### config.mk
export PLATFORM = ihp-sg13g2
export DESIGN_NAME = ibex_mem_arbiter
export DESIGN_NICKNAME = d
export VERILOG_FILES = /design/src/rtl/ibex_mem_pkg.sv /design/src/rtl/ibex_mem_prot_chk.sv /design/src/rtl/ibex_mem_arbiter.sv
export SDC_FILE = /design/constraint.sdc
export NUM_CORES = 1
export LEC_CHECK = 0
export ABC_CLOCK_PERIOD_IN_PS = 1550
export BUFFER_PORTS_ARGS = -buffer_cell sg13g2_buf_2
export CELL_PAD_IN_SITES_DETAIL_PLACEMENT = 1
export CELL_PAD_IN_SITES_GLOBAL_PLACEMENT = 1
export CORE_ASPECT_RATIO = 1.5
export CORE_MARGIN = 20
export CORE_UTILIZATION = 22
export CTS_CLUSTER_DIAMETER = 120
export DETAILED_ROUTE_END_ITERATION = 10
export MAX_ROUTING_LAYER = Metal4
export PLACE_DENSITY_LB_ADDON = 0.1
export SYNTH_ARGS = -nofsm -noshare
export SYNTH_HDL_FRONTEND = slang
export SYNTH_HIERARCHICAL = 1
export SYNTH_SLANG_ARGS = --single-unit
### constraint.sdc
create_clock -name clk_i -period 1.55 [get_ports clk_i]
set_input_delay 0.2325 -clock clk_i [delete_from_list [all_inputs] [get_ports clk_i]]
set_output_delay 0.2325 -clock clk_i [all_outputs]
set_load 0.02 [all_outputs]
### src/rtl/ibex_mem_pkg.sv
// ibex_mem_pkg: shared types and default window constants for the ibex RAM arbiter
package ibex_mem_pkg;
  typedef enum logic [1:0] {OWNER_NONE, OWNER_INSTR, OWNER_DATA} owner_e;
  localparam logic [31:0] PROT_BASE_DEF = 32'h0000_8000;
  localparam logic [31:0] PROT_LIMIT_DEF = 32'h0000_9000;
  typedef struct packed {
    logic rvalid;
    logic [31:0] rdata;
    logic err;
  } rsp_t;
endpackage

### src/rtl/ibex_mem_prot_chk.sv
// ibex_mem_prot_chk: classifies the granted access and counts blocked writes
module ibex_mem_prot_chk import ibex_mem_pkg::*; #(
  parameter int unsigned Depth = 16384,
  parameter logic [31:0] ProtBase = PROT_BASE_DEF,
  parameter logic [31:0] ProtLimit = PROT_LIMIT_DEF
) (
  input  logic        clk,
  input  logic        rst,
  input  logic        valid,
  input  logic        we,
  input  logic [31:0] addr,
  output logic        legal,
  output logic        blocked_write,
  output logic [15:0] viol_count
);
  localparam logic [32:0] MemBytes = 33'(Depth) << 2;
  // An access is legal when it lands inside the RAM and is not a write into the window.
  always_comb begin
    legal = ({1'b0, addr} < MemBytes) && !(we && addr >= ProtBase && addr < ProtLimit);
    blocked_write = valid && we && !legal;
  end
  // Saturating count of dropped writes.
  always_ff @(posedge clk)
    if (rst) viol_count <= '0;
    else if (blocked_write && viol_count != 16'hFFFF) viol_count <= viol_count + 16'd1;
endmodule

### src/rtl/ibex_mem_arbiter.sv
// ibex_mem_arbiter: shares one single-port RAM between ibex instr and data ports with a write-protected window
module ibex_mem_arbiter import ibex_mem_pkg::*; #(
  parameter int unsigned Depth = 16384,
  parameter int unsigned AddrWidth = $clog2(Depth),
  parameter int unsigned StarveLimit = 4,
  parameter logic [31:0] ProtBase = PROT_BASE_DEF,
  parameter logic [31:0] ProtLimit = PROT_LIMIT_DEF
) (
  input  logic                 clk_i,
  input  logic                 rst_i,
  input  logic                 instr_req_i,
  input  logic [31:0]          instr_addr_i,
  output logic                 instr_gnt_o,
  output logic                 instr_rvalid_o,
  output logic [31:0]          instr_rdata_o,
  output logic                 instr_err_o,
  input  logic                 data_req_i,
  input  logic                 data_we_i,
  input  logic [3:0]           data_be_i,
  input  logic [31:0]          data_addr_i,
  input  logic [31:0]          data_wdata_i,
  output logic                 data_gnt_o,
  output logic                 data_rvalid_o,
  output logic [31:0]          data_rdata_o,
  output logic                 data_err_o,
  output logic                 mem_req_o,
  output logic                 mem_we_o,
  output logic [3:0]           mem_be_o,
  output logic [AddrWidth-1:0] mem_addr_o,
  output logic [31:0]          mem_wdata_o,
  input  logic                 mem_rvalid_i,
  input  logic [31:0]          mem_rdata_i,
  output logic [15:0]          viol_count_o
);
  localparam int unsigned SW = $clog2(StarveLimit + 1);
  owner_e owner_q;
  logic err_pend_q;
  logic [SW-1:0] starve_q;
  logic instr_win, data_win, valid, legal, blocked_write;
  logic [31:0] sel_addr;
  rsp_t rsp;
  // Data wins ties unless instr has already lost StarveLimit cycles in a row.
  always_comb begin
    instr_win = !rst_i && instr_req_i && (!data_req_i || starve_q == SW'(StarveLimit));
    data_win = !rst_i && data_req_i && !instr_win;
    valid = instr_win || data_win;
    sel_addr = data_win ? data_addr_i : instr_addr_i;
  end
  ibex_mem_prot_chk #(
    .Depth(Depth),
    .ProtBase(ProtBase),
    .ProtLimit(ProtLimit)
  ) u_prot_chk (
    .clk(clk_i),
    .rst(rst_i),
    .valid(valid),
    .we(data_win && data_we_i),
    .addr(sel_addr),
    .legal(legal),
    .blocked_write(blocked_write),
    .viol_count(viol_count_o)
  );
  // Only legal accesses reach the RAM; instr fetches are always full-word reads.
  always_comb begin
    mem_req_o = valid && legal;
    mem_we_o = data_win && data_we_i && !blocked_write;
    mem_be_o = data_win ? data_be_i : 4'hF;
    mem_addr_o = sel_addr[AddrWidth+1:2];
    mem_wdata_o = data_wdata_i;
    instr_gnt_o = instr_win;
    data_gnt_o = data_win;
  end
  // Track who owns the in-flight response, whether it must be an error, and instr starvation.
  always_ff @(posedge clk_i)
    if (rst_i) begin
      owner_q <= OWNER_NONE;
      err_pend_q <= 1'b0;
      starve_q <= '0;
    end else begin
      owner_q <= instr_win ? OWNER_INSTR : data_win ? OWNER_DATA : OWNER_NONE;
      err_pend_q <= valid && !legal;
      starve_q <= (!instr_req_i || instr_win) ? '0 :
                  (starve_q == SW'(StarveLimit)) ? starve_q : starve_q + 1'b1;
    end
  // Route the response to its owner; an orphan RAM response is ignored.
  always_comb begin
    rsp.rvalid = !rst_i && owner_q != OWNER_NONE && (err_pend_q || mem_rvalid_i);
    rsp.err = err_pend_q;
    rsp.rdata = err_pend_q ? 32'h0 : mem_rdata_i;
    instr_rvalid_o = rsp.rvalid && owner_q == OWNER_INSTR;
    data_rvalid_o = rsp.rvalid && owner_q == OWNER_DATA;
    instr_err_o = instr_rvalid_o && rsp.err;
    data_err_o = data_rvalid_o && rsp.err;
    instr_rdata_o = rsp.rdata;
    data_rdata_o = rsp.rdata;
  end
endmodule
### ihp-sg13g2_excerpts/config.mk
# Some lines of ihp-sg13g2/config.mk
# A value set with ?= is a default, which the design's own settings replace.
export DONT_USE_CELLS += \
sg13g2_lgcp_1 \
sg13g2_sighold \
sg13g2_slgcp_1 \
sg13g2_dfrbp_2
export IO_PLACER_V ?= Metal2
export IO_PLACER_H ?= Metal3
export CORE_MARGIN ?= 17.5
export PLACE_DENSITY ?= 0.65
export MIN_ROUTING_LAYER    ?= Metal2
export MAX_ROUTING_LAYER    ?= Metal5
### ihp-sg13g2_excerpts/tech.lef
# Some lines of ihp-sg13g2/lef/sg13g2_tech.lef
LAYER Metal2
  TYPE ROUTING ;
  DIRECTION VERTICAL ;
  PITCH 0.48 ;
  WIDTH 0.20 ;
END Metal2
LAYER Metal3
  TYPE ROUTING ;
  DIRECTION HORIZONTAL ;
  PITCH 0.42 ;
  WIDTH 0.20 ;
END Metal3
LAYER Metal4
  TYPE ROUTING ;
  DIRECTION VERTICAL ;
  PITCH 0.48 ;
  WIDTH 0.20 ;
END Metal4
LAYER Metal5
  TYPE ROUTING ;
  DIRECTION HORIZONTAL ;
  PITCH 0.42 ;
  WIDTH 0.20 ;
END Metal5
# Some lines of ihp-sg13g2/lef/sg13g2_stdcell.lef
SITE CoreSite
  CLASS CORE ;
  SIZE 0.48 BY 3.78 ;
END CoreSite
### ihp-sg13g2_excerpts/setRC.tcl
# Some lines of ihp-sg13g2/setRC.tcl
# Resistance in kohm and capacitance in pF, per um of wire. Final timing uses extracted values instead.
set_layer_rc -layer Metal2 -resistance 2.53519E-03 -capacitance 1.69121E-04
set_layer_rc -layer Metal3 -resistance 1.54329E-03 -capacitance 1.82832E-04
set_layer_rc -layer Metal4 -resistance 6.31424E-04 -capacitance 1.66454E-04
set_layer_rc -layer Metal5 -resistance 6.84051E-04 -capacitance 8.57431E-05
set_wire_rc -signal -resistance 2.07259E-03 -capacitance 1.73072E-04
set_wire_rc -clock -resistance 2.48603E-03 -capacitance 1.44812E-04
### ihp-sg13g2_excerpts/cells.lib
/* Parts of the Liberty data used for synthesis and timing (excerpt, values as in the source).
   Cells: for some kinds of gate, the type with the most instances after synthesis of run 1. Some
   cells of the worst setup path after layout of run 1 are included. Delay tables are given for some
   arcs of that path, cut to the rows and columns near its slews and loads. Further tables are
   examples, with their first few index points only. Other cells, attributes and tables are omitted.
   */
/* ihp-sg13g2/lib/sg13g2_stdcell_typ_1p20V_25C.lib */
library (sg13g2_stdcell_typ_1p20V_25C) {
  delay_model : table_lookup;
  capacitive_load_unit (1,pf);
  leakage_power_unit : "1pW";
  time_unit : "1ns";
  voltage_unit : "1V";
  nom_temperature : 25;
  nom_voltage : 1.2;
  operating_conditions (sg13g2_stdcell_typ_1p20V_25C) {
    process : 1;
    temperature : 25;
    voltage : 1.2;
  }
  power_lut_template (POWER_7x7ds1) {
    variable_1 : input_transition_time;
    variable_2 : total_output_net_capacitance;
  }
  lu_table_template (TIMING_DELAY_7x7ds1) {
    variable_1 : input_net_transition;
    variable_2 : total_output_net_capacitance;
  }
  power_lut_template (passive_POWER_7x1ds1) {
    variable_1 : input_transition_time;
  }
  cell (sg13g2_a21oi_2) {
    area : 14.5152;
    pin (Y) {
      direction : "output";
      function : "!((A1*A2)+B1)";
      timing () {
        related_pin : "A1";
        timing_sense : negative_unate;
        timing_type : combinational;
        cell_rise (TIMING_DELAY_7x7ds1) {
          index_1 ("0.0186, 0.0966");
          index_2 ("0.001, 0.0468");
          values ( \
            "0.0426892, 0.17852", \
            "0.0672979, 0.210893" \
          );
        }
      }
    }
    pin (A1) {
      direction : "input";
      capacitance : 0.00581304;
      rise_capacitance : 0.00575811;
      fall_capacitance : 0.00586796;
    }
    pin (A2) {
      direction : "input";
      capacitance : 0.00608028;
      rise_capacitance : 0.00617136;
      fall_capacitance : 0.0059892;
    }
    pin (B1) {
      direction : "input";
      capacitance : 0.00564011;
      rise_capacitance : 0.00578165;
      fall_capacitance : 0.00549856;
    }
  }
  cell (sg13g2_and4_2) {
    area : 16.3296;
    pin (X) {
      direction : "output";
      function : "(A*B*C*D)";
      timing () {
        related_pin : "C";
        timing_sense : positive_unate;
        timing_type : combinational;
        cell_rise (TIMING_DELAY_7x7ds1) {
          index_1 ("0.0966, 0.174");
          index_2 ("0.001, 0.0468");
          values ( \
            "0.193103, 0.292539", \
            "0.216531, 0.317117" \
          );
        }
      }
    }
    pin (A) {
      direction : "input";
      capacitance : 0.00237367;
      rise_capacitance : 0.00236495;
      fall_capacitance : 0.0023824;
    }
    pin (B) {
      direction : "input";
      capacitance : 0.00249258;
      rise_capacitance : 0.00253172;
      fall_capacitance : 0.00245345;
    }
    pin (C) {
      direction : "input";
      capacitance : 0.00249039;
      rise_capacitance : 0.00253879;
      fall_capacitance : 0.00244199;
    }
    pin (D) {
      direction : "input";
      capacitance : 0.0024971;
      rise_capacitance : 0.00255491;
      fall_capacitance : 0.00243929;
    }
  }
  cell (sg13g2_buf_1) {
    area : 7.2576;
    cell_leakage_power : 110.317;
    pin (X) {
      direction : "output";
      function : "A";
      timing () {
        related_pin : "A";
        timing_sense : positive_unate;
        timing_type : combinational;
        cell_fall (TIMING_DELAY_7x7ds1) {
          index_1 ("0.0186, 0.0966");
          index_2 ("0.001, 0.0234, 0.039");
          values ( \
            "0.0526983, 0.107891, 0.142774", \
            "0.0854813, 0.142136, 0.177085" \
          );
        }
      }
    }
    pin (A) {
      direction : "input";
      capacitance : 0.00226339;
      rise_capacitance : 0.00229273;
      fall_capacitance : 0.00223405;
    }
  }
  cell (sg13g2_dfrbpq_1) {
    area : 48.9888;
    cell_leakage_power : 510.516;
    pin (Q) {
      direction : "output";
      function : "IQ";
      timing () {
        related_pin : "CLK";
        timing_sense : non_unate;
        timing_type : rising_edge;
        cell_fall (TIMING_DELAY_7x7ds1) {
          index_1 ("0.0186, 0.0966, 0.174");
          index_2 ("0.001, 0.0234");
          values ( \
            "0.154285, 0.209118", \
            "0.191894, 0.246853", \
            "0.217177, 0.272107" \
          );
        }
      }
    }
    pin (CLK) {
      direction : "input";
      capacitance : 0.00276968;
      rise_capacitance : 0.00296935;
      fall_capacitance : 0.00253673;
      internal_power () {
        rise_power (passive_POWER_7x1ds1) {
          index_1 ("0.0186, 0.0966, 0.174");
          values ( \
            "0.0110468, 0.0106605, 0.0106869" \
          );
        }
      }
    }
    pin (D) {
      direction : "input";
      capacitance : 0.00141962;
      rise_capacitance : 0.00140953;
      fall_capacitance : 0.00142972;
    }
    pin (RESET_B) {
      direction : "input";
      capacitance : 0.00508666;
      rise_capacitance : 0.00509659;
      fall_capacitance : 0.00507838;
    }
    ff (IQ,IQN) {
      clear : "RESET_B'";
      clocked_on : "CLK";
      next_state : "D";
    }
  }
  cell (sg13g2_mux2_1) {
    area : 18.144;
    cell_leakage_power : 246.339;
    pin (X) {
      direction : "output";
      function : "(!S*A0)+(S*A1)";
      internal_power () {
        related_pin : "S";
        rise_power (POWER_7x7ds1) {
          index_1 ("0.0186, 0.0966");
          index_2 ("0.001, 0.0234, 0.039");
          values ( \
            "0.00907677, 0.00945737, 0.00948487", \
            "0.00898543, 0.00934673, 0.00940513" \
          );
        }
      }
    }
    pin (A0) {
      direction : "input";
      capacitance : 0.00278055;
      rise_capacitance : 0.00282301;
      fall_capacitance : 0.00273808;
    }
    pin (A1) {
      direction : "input";
      capacitance : 0.00288461;
      rise_capacitance : 0.0029269;
      fall_capacitance : 0.00284232;
    }
    pin (S) {
      direction : "input";
      capacitance : 0.00505031;
      rise_capacitance : 0.00509659;
      fall_capacitance : 0.00500403;
    }
  }
  cell (sg13g2_nor2b_1) {
    area : 9.072;
    cell_leakage_power : 130.258;
    pin (Y) {
      direction : "output";
      function : "!(A+!B_N)";
    }
    pin (A) {
      direction : "input";
      capacitance : 0.00292348;
      rise_capacitance : 0.00299738;
      fall_capacitance : 0.00284958;
    }
    pin (B_N) {
      direction : "input";
      capacitance : 0.00226593;
      rise_capacitance : 0.00229613;
      fall_capacitance : 0.00223574;
    }
  }
  cell (sg13g2_nor4_2) {
    area : 21.7728;
    pin (Y) {
      direction : "output";
      function : "!(A+B+C+D)";
      timing () {
        related_pin : "A";
        timing_sense : negative_unate;
        timing_type : combinational;
        cell_rise (TIMING_DELAY_7x7ds1) {
          index_1 ("0.0186, 0.0966");
          index_2 ("0.001, 0.0468");
          values ( \
            "0.111204, 0.386114", \
            "0.13666, 0.41212" \
          );
        }
      }
    }
    pin (A) {
      direction : "input";
      capacitance : 0.00575888;
      rise_capacitance : 0.00569235;
      fall_capacitance : 0.0058254;
    }
    pin (B) {
      direction : "input";
      capacitance : 0.00571716;
      rise_capacitance : 0.00569981;
      fall_capacitance : 0.0057345;
    }
    pin (C) {
      direction : "input";
      capacitance : 0.00567206;
      rise_capacitance : 0.00570015;
      fall_capacitance : 0.00564397;
    }
    pin (D) {
      direction : "input";
      capacitance : 0.00553397;
      rise_capacitance : 0.00571868;
      fall_capacitance : 0.00534926;
    }
  }
}
* The excerpt's cells in the synthesized netlist of run 1
** Cells by type
- buf_1 :: number 84, area of all instances 609.6 um^2
- nor2b_1 :: number 39, area of all instances 353.8 um^2
- mux2_1 :: number 37, area of all instances 671.3 um^2
- dfrbpq_1 :: number 22, area of all instances 1077.8 um^2
- a21oi_2 :: number 5, area of all instances 72.6 um^2
- and4_2 :: number 1, area of all instances 16.3 um^2
- other types (24) :: number 116, area of all instances 1135.8 um^2
- total :: number 304, area of all instances 3937.2 um^2

* Cell delays on the worst setup path of the routed design of run 1
Loads are pin plus wire capacitance. Wire resistance can move a delay away from a plain table lookup.
** Start of the path
- Path type :: register to register
- Clock arrival at the launching flip-flop :: 0.1431 ns
** Arcs
- dfrbpq_1 :: timing arc CLK to Q, edges rise to fall, input wire delay 0.0000 ns, input slew 0.0297 ns, output load 0.0077 pF, arc delay 0.1761 ns
- nor2b_2 :: timing arc B_N to Y, edges fall to fall, input wire delay 0.0000 ns, input slew 0.0327 ns, output load 0.0103 pF, arc delay 0.0889 ns
- a21oi_2 :: timing arc A1 to Y, edges fall to rise, input wire delay 0.0001 ns, input slew 0.0331 ns, output load 0.0100 pF, arc delay 0.0741 ns
- buf_8 :: timing arc A to X, edges rise to rise, input wire delay 0.0001 ns, input slew 0.0723 ns, output load 0.0652 pF, arc delay 0.1057 ns
- buf_8 :: timing arc A to X, edges rise to rise, input wire delay 0.0032 ns, input slew 0.0463 ns, output load 0.0425 pF, arc delay 0.0854 ns
- mux2_1 :: timing arc S to X, edges rise to fall, input wire delay 0.0004 ns, input slew 0.0343 ns, output load 0.0064 pF, arc delay 0.1611 ns
- nor4_2 :: timing arc A to Y, edges fall to rise, input wire delay 0.0000 ns, input slew 0.0432 ns, output load 0.0053 pF, arc delay 0.1451 ns
- and4_2 :: timing arc C to X, edges rise to rise, input wire delay 0.0001 ns, input slew 0.1075 ns, output load 0.0157 pF, arc delay 0.2282 ns
- nand2_2 :: timing arc A to Y, edges rise to fall, input wire delay 0.0004 ns, input slew 0.0653 ns, output load 0.0153 pF, arc delay 0.0754 ns
- buf_1 :: timing arc A to X, edges fall to fall, input wire delay 0.0002 ns, input slew 0.0621 ns, output load 0.0077 pF, arc delay 0.0876 ns
- buf_1 :: timing arc A to X, edges fall to fall, input wire delay 0.0001 ns, input slew 0.0338 ns, output load 0.0039 pF, arc delay 0.0662 ns
- buf_1 :: timing arc A to X, edges fall to fall, input wire delay 0.0000 ns, input slew 0.0225 ns, output load 0.0031 pF, arc delay 0.0596 ns
- buf_1 :: timing arc A to X, edges fall to fall, input wire delay 0.0000 ns, input slew 0.0201 ns, output load 0.0031 pF, arc delay 0.0586 ns
- buf_1 :: timing arc A to X, edges fall to fall, input wire delay 0.0000 ns, input slew 0.0201 ns, output load 0.0044 pF, arc delay 0.0617 ns
- buf_2 :: timing arc A to X, edges fall to fall, input wire delay 0.0000 ns, input slew 0.0235 ns, output load 0.0108 pF, arc delay 0.0764 ns
- and4_1 :: timing arc B to X, edges fall to fall, input wire delay 0.0002 ns, input slew 0.0290 ns, output load 0.0063 pF, arc delay 0.0876 ns
- nor3_2 :: timing arc C to Y, edges fall to rise, input wire delay 0.0001 ns, input slew 0.0327 ns, output load 0.0029 pF, arc delay 0.0590 ns
** End of the path
- Arrival time :: 1.8451 ns
- Data required time :: 1.5656 ns
- Path slack :: -0.2795 ns

==> impl_metrics.json, run 1 <==
{
  "syn-cell-area_um2": 3900,
  "antenna_found_initial": 0,
  "holdBufCountCts": 0,
  "port_buffers": 207,
  "setup_viol_count_final": 19,
  "n_tap_cell": 0,
  "clock_sinks": 22,
  "pre_cts_slack_ps": -371,
  "startpoint_type": "flip-flop",
  "min_path_type": "reg2reg",
  "cts_buffer_depth": 2,
  "netlist_instances": 302,
  "grt_pass1_vias": 2548,
  "grt_max_degree": 9,
  "leakagePower_nw": 688,
  "place_inst": 482,
  "start_util_pct": 22.7,
  "crit_arrival_ps": 1850,
  "syn_to_final_growth_pct": 53.1,
  "worstMarginPinSlew_ps": 220,
  "grt-ovfl-total": 0,
  "path_cells": "nor2b_2 -> a21oi_2 -> buf_8 -> buf_8 -> mux2_1 -> nor4_2 -> and4_2 -> nand2_2 -> buf_1 -> buf_1 -> buf_1 -> buf_1 -> buf_1 -> buf_2 -> and4_1 -> nor3_2",
  "nets": 639,
  "finalClockSkew_ps": 1.57,
  "clock_latency_ps": 140,
  "gp_congestion": 0.762,
  "crit_buf_inv": 8,
  "final_antenna_net_count": 0,
  "status": "finished with violations",
  "period_share_pct": 118,
  "cp_slowest_cell": "and4_2",
  "grtUsageTotal_pct": 8.88,
  "hpwl_mm": 13.4,
  "routed_wl_mm": 15.0,
  "cts_tree": "done",
  "dieWidth_um": 149,
  "num_io_pins": 276,
  "ir_drop_mv": 4.32,
  "cp_top_family": "simple AND/OR/NAND/NOR gates",
  "finalHoldViolCount": 0,
  "dieArea_um2": 30200,
  "slew_violations": 0,
  "drv_fanout": 0,
  "grt_pass1_wl_mm": 20.9,
  "num_antenna_cells": 0,
  "violations": "setup timing",
  "syn_area_per_cell_um2": 12.9,
  "die_y_um": 203,
  "fmax_mhz": 547,
  "crit_path_end_kind": "flip-flop",
  "cts_root_buffer": "buf_8",
  "layout-drive-gt1-share_pct": 49.3,
  "fin_ws_ps": -279,
  "post_drt_wl_per_cell_um": 30.0,
  "path_class": "reg2reg",
  "crit_required_ps": 1570,
  "route.vias.total": 2385,
  "viasPerCell": 4.76,
  "cts_made_buffers": 5,
  "drt_iter0_drc": 73,
  "path_max_fanout": 7,
  "cpPeakStageDelay_ps": 230,
  "cp.depth": 16,
  "cap_violations": 0,
  "r2r_cells": 16,
  "crit_path_frequent_cell": "buf_1",
  "period_minus_slack_ps": 1830,
  "fillCellCount": 1349,
  "yosysWarnings": 4,
  "ctsHtreeMaxLevel": 2,
  "core_region_area_um2": 17200,
  "drtPass1Iterations": 4,
  "relSlewSlack_pct": 91.2,
  "drc": 0,
  "final_cell_count_no_fill": 501,
  "fp-row-count": 42,
  "hold_depth": 2,
  "path_clk_slew_ps": 30,
  "rsz0062_at_grt": "yes",
  "powerDensity_nw_per_um2": 274
}
[state kept, by name, indices dropped and copies added (netlist names)]
register	flops
starve_q	3
u_prot_chk/viol_count	16
owner_q	2
err_pend_q	1
[metal layers]
metal / share of wire [%] / wire [um] / global-route usage [%] / up-vias
Metal1: - / - / - / 1316
Metal4: 0.16 / 24 / 0.0451 / 0
Metal2: 55 / 8290 / 16.8 / 1057
Metal3: 45 / 6730 / 9.59 / 12
Metal5: 0 / 0 / - / -
[cells in the final DEF (no fill, tap or decap), types with 2 or more instances in the layout]
master and instances:
buf_2 210, buf_1 45, nor2b_1 38, mux2_1 35, dfrbpq_1 22, tiehi 22, inv_1 14, nor2_1 11
buf_8 10, nand2b_1 9, nand3_1 9, and2_1 8, a21oi_1 7, a21oi_2 7, a21o_1 7, nor4_2 5
nand2_1 5, nor4_1 3, nor3_1 3, xnor2_1 3, and4_1 3, nor2b_2 2, o21ai_1 2, nand3b_1 2
and4_2 2, nor2_2 2, nand4_1 2, nand2_2 2, a221oi_1 2, nor3_2 2
[worst min-delay path: cells and delay by family, from the launching register on]
| family | cells | cell delay, ps |
|---|---|---|
| flops | 1 | 200 |
| simple gates | 1 | 50 |
| compound gates | 1 | 40 |
[area by class of cell]
| cell class | instances | area (um^2) | area share (%) |
|---|---|---|---|
| tie cells | 22 | 160 | 2.67 |
| repair buffers | 262 | 2410 | 40.4 |
| clock buffers | 5 | 118 | 1.98 |
| multi-input cells | 175 | 2120 | 35.5 |
| clock inverters | 2 | 10.9 | 0.182 |
| inverters | 13 | 76.2 | 1.28 |
| flip-flops and latches | 22 | 1080 | 18.0 |
[power breakdown]
part	total (mW)	internal, mW	switching (mW)
sequential	0.778	0.775	0.00318
clock	0.403	0.242	0.160
combinational	0.458	0.228	0.230
total	1.64	1.24	0.394
[final timing paths]
| check | start | to | slack [ps] |
|---|---|---|---|
| max reg2reg | starve_q[2] | u_prot_chk/viol_count[13] | -280 |
| min reg2reg | u_prot_chk/viol_count[15] | u_prot_chk/viol_count[15] | 320 |
| max | starve_q[2] | u_prot_chk/viol_count[13] | -280 |
| min | u_prot_chk/viol_count[15] | u_prot_chk/viol_count[15] | 320 |
[timing repair]
action / CTS / global route
setup buffers: 11 / 2
resized for setup: 13 / 3
pin swaps: 9 / 10
setup endpoints to repair: 18 / 25
gates cloned: 0 / 0
[stage by stage]
stage               instance area (um^2)  setup TNS [ps]  utilization, %  hold slack, ps  power (mW)
finish                              5970           -3140            34.7             322        1.64
global route                        5970           -5490            34.7             350        1.72
CTS                                 5950           -3290            34.5             329        1.66
detailed placement                  5630           -5080            32.7             318        1.24
global placement                    5630           -4250            32.7             314        1.24
floorplan                           4130            -516               -             291        1.08
(Power assumes the default switching activity.)
==> inputs of run 2 (changes only) <==
--- a/config.mk
+++ b/config.mk
@@ -5,6 +5,7 @@
 export SDC_FILE = /design/constraint.sdc
 export NUM_CORES = 1
 export LEC_CHECK = 0
+export ABC_AREA = 1
 export ABC_CLOCK_PERIOD_IN_PS = 1550
 export BUFFER_PORTS_ARGS = -buffer_cell sg13g2_buf_2
 export CELL_PAD_IN_SITES_DETAIL_PLACEMENT = 1
==> impl_metrics.json, run 2 <==
{
  "finalHoldViolCount": 0,
  "nets": 723,
  "fmax_mhz": 531,
  "crit_required_ps": 1320,
  "dieArea_um2": 31200,
  "place_area_um2": 5860,
  "worst_r2r_endpoint": "u_prot_chk/viol_count[2]",
  "grt_pass1_vias": 3146,
  "rsz0062_at_grt": "yes",
  "path_clk_slew_ps": 30,
  "status": "finished with violations",
  "setup_viol_count_final": 18,
  "hold_depth": 2,
  "dieWidth_um": 151,
  "syn-cell-area_um2": 4080,
  "syn_area_per_cell_um2": 10.7,
  "path_cells": "nor2_2 -> nand2_2 -> nand2_2 -> nand2_2 -> nand2_2 -> buf_8 -> buf_8 -> nand2_2 -> nand2_2 -> nor4_2 -> nand4_1 -> a21oi_2 -> buf_1 -> buf_2 -> nor2b_2 -> buf_8",
  "netlist_instances": 380,
  "cp_slowest_cell": "dfrbpq_2",
  "n_tap_cell": 0,
  "cap_violations": 0,
  "viasPerCell": 4.72,
  "crit_path_end_kind": "output port",
  "cts_root_buffer": "buf_8",
  "final_antenna_net_count": 0,
  "grtUsageTotal_pct": 9.49,
  "internal_power_mw": 1.25,
  "pwr-share-comb_pct": 30.1,
  "largestRegisters": "u_prot_chk/viol_count x16, starve_q x3, owner_q x2",
  "drt_iter0_drc": 59,
  "layout-drive-gt1-share_pct": 48.5,
  "num_io_pins": 276,
  "p_clk_share_pct": 23.5,
  "leakagePower_nw": 708,
  "period_share_pct": 122,
  "pre_cts_slack_ps": -400,
  "drv_fanout": 0,
  "largest_register_ffs": 16,
  "ctsHtreeMaxLevel": 2,
  "drc": 0,
  "path_max_fanout": 6,
  "rrSetupSlack_ps": -320,
  "slew_violations": 0,
  "violations": "setup timing",
  "clock_sinks": 22,
  "ir_drop_mv": 6.32,
  "die_y_um": 207,
  "port_buffers": 207,
  "r2r_cells": 20,
  "crit_buf_inv": 5,
  "min_from": "u_prot_chk/viol_count[8]",
  "fin_util_pct": 35.2,
  "startpoint_type": "flip-flop",
  "min_path_type": "reg2reg",
  "layout_commonest_cell": "buf_2",
  "swShare_pct": 25.7,
  "worstMarginPinSlew_ps": 222,
  "grt_max_degree": 9,
  "finalClockSkew_ps": 1.17,
  "fin_ws_ps": -334,
  "seq_power_share_pct": 46.4,
  "yosysWarnings": 4,
  "switchingPower_uw": 432,
  "grt_pass1_wl_mm": 23.4,
  "cts_tree": "done",
  "final_cell_mix": "buf_2 (214), nand2_1 (61), nand3_1 (44), buf_1 (44), nor2b_1 (33)",
  "syn_to_final_growth_pct": 55.7,
  "regMostFlops": "u_prot_chk/viol_count",
  "whs_endpoint": "u_prot_chk/viol_count[8]",
  "drtPass1Iterations": 4,
  "clock_latency_ps": 140,
  "antenna_found_initial": 0,
  "reg2reg_from": "starve_q[0]",
  "post_drt_wl_per_cell_um": 28.7,
  "period_minus_slack_ps": 1880,
  "core_region_area_um2": 18000,
  "gp_congestion": 0.765,
  "cp_top_family": "simple AND/OR/NAND/NOR gates",
  "routed_wl_mm": 16.8,
  "holdWs_ps": 311,
  "path_class": "reg2out",
  "cpPeakStageDelay_ps": 190,
  "grt-ovfl-total": 0,
  "final_area_um2": 6350,
  "crit_arrival_ps": 1650,
  "num_antenna_cells": 0,
  "cts_made_buffers": 5,
  "powerDensity_nw_per_um2": 265,
  "relSlewSlack_pct": 91.2,
  "start_util_pct": 22.6,
  "route.vias.total": 2760,
  "fillCellCount": 1456,
  "cts_buffer_depth": 2,
  "crit_path_frequent_cell": "nand2_2",
  "hpwl_mm": 15.0,
  "fp-row-count": 43
}
## run 2: cell type report
class	count	area, um^2	area share, %
repair buffers	274	2620	41.3
multi-input cells	236	2220	35.0
flip-flops and latches	22	1080	17.0
tie cells	22	160	2.52
inverters	24	134	2.11
clock buffers	5	118	1.86
clock inverters	2	10.9	0.171
## run 2: worst register-to-register path, stage by stage, from the launching register on
cell and delay, ps:
dfrbpq_2 190, nor2_2 40, nand2_2 40, nand2_2 50, nand2_2 60, nand2_2 100, buf_8 110, buf_8 70
nand2_2 30, nand2_2 50, nor4_2 140, nand4_1 170, a21oi_2 100, nand3b_1 110, inv_2 40, buf_2 80
buf_8 70, buf_1 70, nand2_2 90, nand2_1 70, a21oi_1 60
## run 2: power by group through the flow
| stage | logic, mW | clock network, mW | registers [mW] |
|---|---|---|---|
| global placement | 0.482 | 0 | 0.789 |
| detailed placement | 0.483 | 0 | 0.789 |
| finish | 0.506 | 0.396 | 0.782 |
| CTS | 0.497 | 0.413 | 0.781 |
| global route | 0.548 | 0.438 | 0.782 |
| floorplan | 0.317 | 0 | 0.788 |
## run 2: what timing repair did
action / in CTS / in global routing
hold buffers: 0 / 0
hold endpoints to repair: 0 / 0
endpoints found under the setup margin: 26 / 27
setup buffers: 12 / 6
pin swaps: 8 / 15
gates resized for setup: 15 / 29
## run 2: per-stage QoR
stage / instances / total power [mW] / setup TNS, ps
after floorplan: 400 / 1.11 / -685
after global placement: 566 / 1.27 / -5810
after detailed placement: 566 / 1.27 / -6570
after CTS: 585 / 1.69 / -4840
after global routing: 585 / 1.77 / -7630
final: 585 / 1.68 / -4730
## run 2: worst max-delay path by stage
stage	from	end	slack (ps)	cells past startpoint
after CTS	starve_q[1]	mem_we_o	-340	15
final	starve_q[0]	mem_req_o	-330	16
after floorplan	data_req_i	mem_we_o	-170	14
after global routing	starve_q[0]	mem_we_o	-490	16
after detailed placement	rst_i	u_prot_chk/viol_count[10]	-400	18
after global placement	rst_i	mem_we_o	-370	16
## run 2: per-layer routing
| metal | GRT usage (%) | part of all wire, % | up-vias | wire, um |
|---|---|---|---|---|
| Metal4 | 0.407 | 1.4 | 0 | 241 |
| Metal3 | 11.0 | 43 | 24 | 7240 |
| Metal5 | - | 0 | - | 0 |
| Metal2 | 16.7 | 55 | 1213 | 9280 |
| Metal1 | - | - | 1523 | - |
==> inputs of run 3 (changes only) <==
--- a/config.mk
+++ b/config.mk
@@ -12,12 +12,11 @@
 export CELL_PAD_IN_SITES_GLOBAL_PLACEMENT = 1
 export CORE_ASPECT_RATIO = 1.5
 export CORE_MARGIN = 20
-export CORE_UTILIZATION = 22
+export CORE_UTILIZATION = 20
 export CTS_CLUSTER_DIAMETER = 120
 export DETAILED_ROUTE_END_ITERATION = 10
 export MAX_ROUTING_LAYER = Metal4
 export PLACE_DENSITY_LB_ADDON = 0.1
 export SYNTH_ARGS = -nofsm -noshare
 export SYNTH_HDL_FRONTEND = slang
-export SYNTH_HIERARCHICAL = 1
 export SYNTH_SLANG_ARGS = --single-unit
==> impl_metrics.json, run 3 <==
{
  "ctsHtreeMaxLevel": 2,
  "worstMarginPinSlew_ps": 206,
  "crit_arrival_ps": 1520,
  "grtUsageTotal_pct": 9.25,
  "path_clk_slew_ps": 30,
  "num_antenna_cells": 0,
  "p_clk_share_pct": 23.8,
  "syn_area_per_cell_um2": 11.9,
  "seq_power_share_pct": 47.9,
  "crit_required_ps": 1570,
  "drtPass1Iterations": 4,
  "port_buffers": 207,
  "pwr-share-comb_pct": 28.2,
  "drt-metal2-wl_mm": 9.50,
  "holdBufCountCts": 0,
  "yosysUniqueCellTypes": 24,
  "synth_common_cells": "buf_1 (71), nor2b_1 (39), nand2_1 (28)",
  "synth_most_common_cell": "buf_1",
  "syn-cell-area_um2": 3440,
  "ir_drop_mv": 4.84,
  "relSlewSlack_pct": 91.8,
  "ys_top_cells_by_area": "dfrbpq_1 (31%), buf_1 (15%), nor2b_1 (10%)",
  "synth_xor_area_share_pct": 3.37,
  "cap_violations": 0,
  "yosysWarnings": 1,
  "ys_seq_elements": 22,
  "synthMuxAreaShare_pct": 6.85,
  "drv_fanout": 0,
  "yosys.area_share.simple_pct": 34.1,
  "swShare_pct": 24.9,
  "final_antenna_net_count": 0,
  "route.vias.total": 2371,
  "path_max_fanout": 8,
  "post_drt_wl_per_cell_um": 31.2,
  "synth_ff_type": "dfrbpq_1",
  "syn_to_final_growth_pct": 58.2,
  "switchingPower_uw": 411,
  "nets": 625,
  "finalHoldViolCount": 0,
  "layout-drive-gt1-share_pct": 50.1,
  "routed_wl_mm": 15.2,
  "start_util_pct": 20.8,
  "cts_buffer_depth": 2,
  "rsz0062_at_grt": "yes",
  "largestRegisters": "u_prot_chk.viol_count x16, starve_q x3, owner_q x2",
  "setup_viol_count_final": 0,
  "drt_iter0_drc": 66,
  "power_mw": 1.65,
  "antenna_found_initial": 0,
  "gp_congestion": 0.857,
  "synth_top_area_cell": "dfrbpq_1",
  "netlist_instances": 289,
  "grt_pass1_vias": 2485,
  "final_cell_mix": "buf_2 (212), nor2b_1 (39), nand2_1 (26), buf_1 (26), tiehi (22)",
  "dieWidth_um": 147,
  "grt-ovfl-total": 0,
  "route.metal3.wl_mm": 5.27,
  "min_path_type": "in2reg",
  "period_share_pct": 96.9,
  "grt_pass1_wl_mm": 20.8,
  "fp-row-count": 41,
  "die_y_um": 201,
  "dr.max_layer_used": "Metal4",
  "internal_power_mw": 1.24,
  "path_class": "reg2reg",
  "synth_compound_area_share_pct": 5.27,
  "yosysSeqAreaShare_pct": 31.3,
  "period_minus_slack_ps": 1500,
  "cts_root_buffer": "buf_8",
  "dieArea_um2": 29500,
  "fin_util_pct": 33.0,
  "synth_comb_area_leader": "simple AND/OR/NAND/NOR gates",
  "hpwl_mm": 13.8,
  "status": "complete, no violations",
  "fmax_mhz": 666,
  "clock_sinks": 22,
  "wl_metal4_um": 438,
  "viasPerCell": 4.87,
  "cts_made_buffers": 5,
  "clock_latency_ps": 140,
  "grt_max_degree": 9,
  "crit_path_end_kind": "flip-flop",
  "drc": 0,
  "core_region_area_um2": 16500,
  "cts_tree": "done",
  "synth_top_area_share_pct": 31.3,
  "startpoint_type": "flip-flop",
  "fin_ws_ps": 48.2,
  "layout_commonest_cell": "buf_2",
  "leakagePower_nw": 673,
  "powerDensity_nw_per_um2": 303,
  "largest_register_ffs": 16,
  "num_io_pins": 276,
  "n_tap_cell": 0,
  "finalClockSkew_ps": 2.99,
  "pre_cts_slack_ps": 18.5,
  "slew_violations": 0,
  "regMostFlops": "u_prot_chk.viol_count"
}
## run 3: area by class of cell
cell class / count / area (um^2)
inverters: 19 / 107
tie cells: 22 / 160
clock buffers: 5 / 118
multi-input cells: 173 / 1750
fillers: 1303 / 11100
flip-flops and latches: 22 / 1090
repair buffers: 244 / 2220
clock inverters: 2 / 10.9
## run 3: path summary, 6_finish.rpt
kind | from | to | cells past startpoint | slack [ps]
worst max-delay path | u_prot_chk.viol_count[2] | u_prot_chk.viol_count[2] | 13 | 50
worst min register to register | starve_q[0] | starve_q[0] | 1 | 280
worst max register to register | u_prot_chk.viol_count[2] | u_prot_chk.viol_count[2] | 13 | 50
worst min-delay path | data_req_i | owner_q[0] | 2 | 270
## run 3: layer usage
metal,GRT usage [%],vias to the layer above
Metal1,-,1260
Metal2,18.8,1061
Metal3,8.48,50
Metal4,0.746,0
Metal5,-,-
## run 3: kinds of logic (layout without fill, tap and decap cells)
| family | Yosys count | after routing |
|---|---|---|
| DFF | 22 | 22 |
| and+or+nand+nor | 132 | 132 |
| other | 1 | 22 |
| AOI/OAI and AO/OA | 20 | 20 |
| xor gates and xnor gates | 8 | 8 |
| muxes | 13 | 13 |
| buffers and inverters | 93 | 270 |
## run 3: timing repair
action,4_1_cts,5_1_grt
resized for setup,3,9
setup buffers,2,4
endpoints found under the setup margin,22,33
pin swaps,0,2
## run 3: worst max-delay path, stage by stage (launching register included)
cell	delay (ps)
dfrbpq_2	200
inv_2	40
nor3_2	110
nand4_1	100
buf_2	110
nor3_2	110
nand3_1	130
nor3_2	120
nand3_1	110
buf_4	110
buf_1	90
nand2_2	40
nand2_1	50
nor2_1	70
## run 3: per-stage QoR
stage | cells | area (um^2) | hold WS [ps] | setup TNS (ps)
final | 487 | 5450 | 269 | 0
after global placement | 474 | 5220 | 264 | 0
after floorplan | 310 | 3610 | 245 | -68.1
after CTS | 483 | 5370 | 261 | 0
after detailed placement | 474 | 5220 | 264 | 0
after global routing | 487 | 5450 | 276 | -1430
## run 3: power groups by stage
stage               clock network [mW]  logic [mW]  registers, mW
detailed placement                   0       0.467          0.799
finish                           0.393       0.466          0.791
floorplan                            0       0.275          0.801
global route                     0.432       0.501          0.792
CTS                              0.410       0.470          0.792
global placement                     0       0.465          0.799
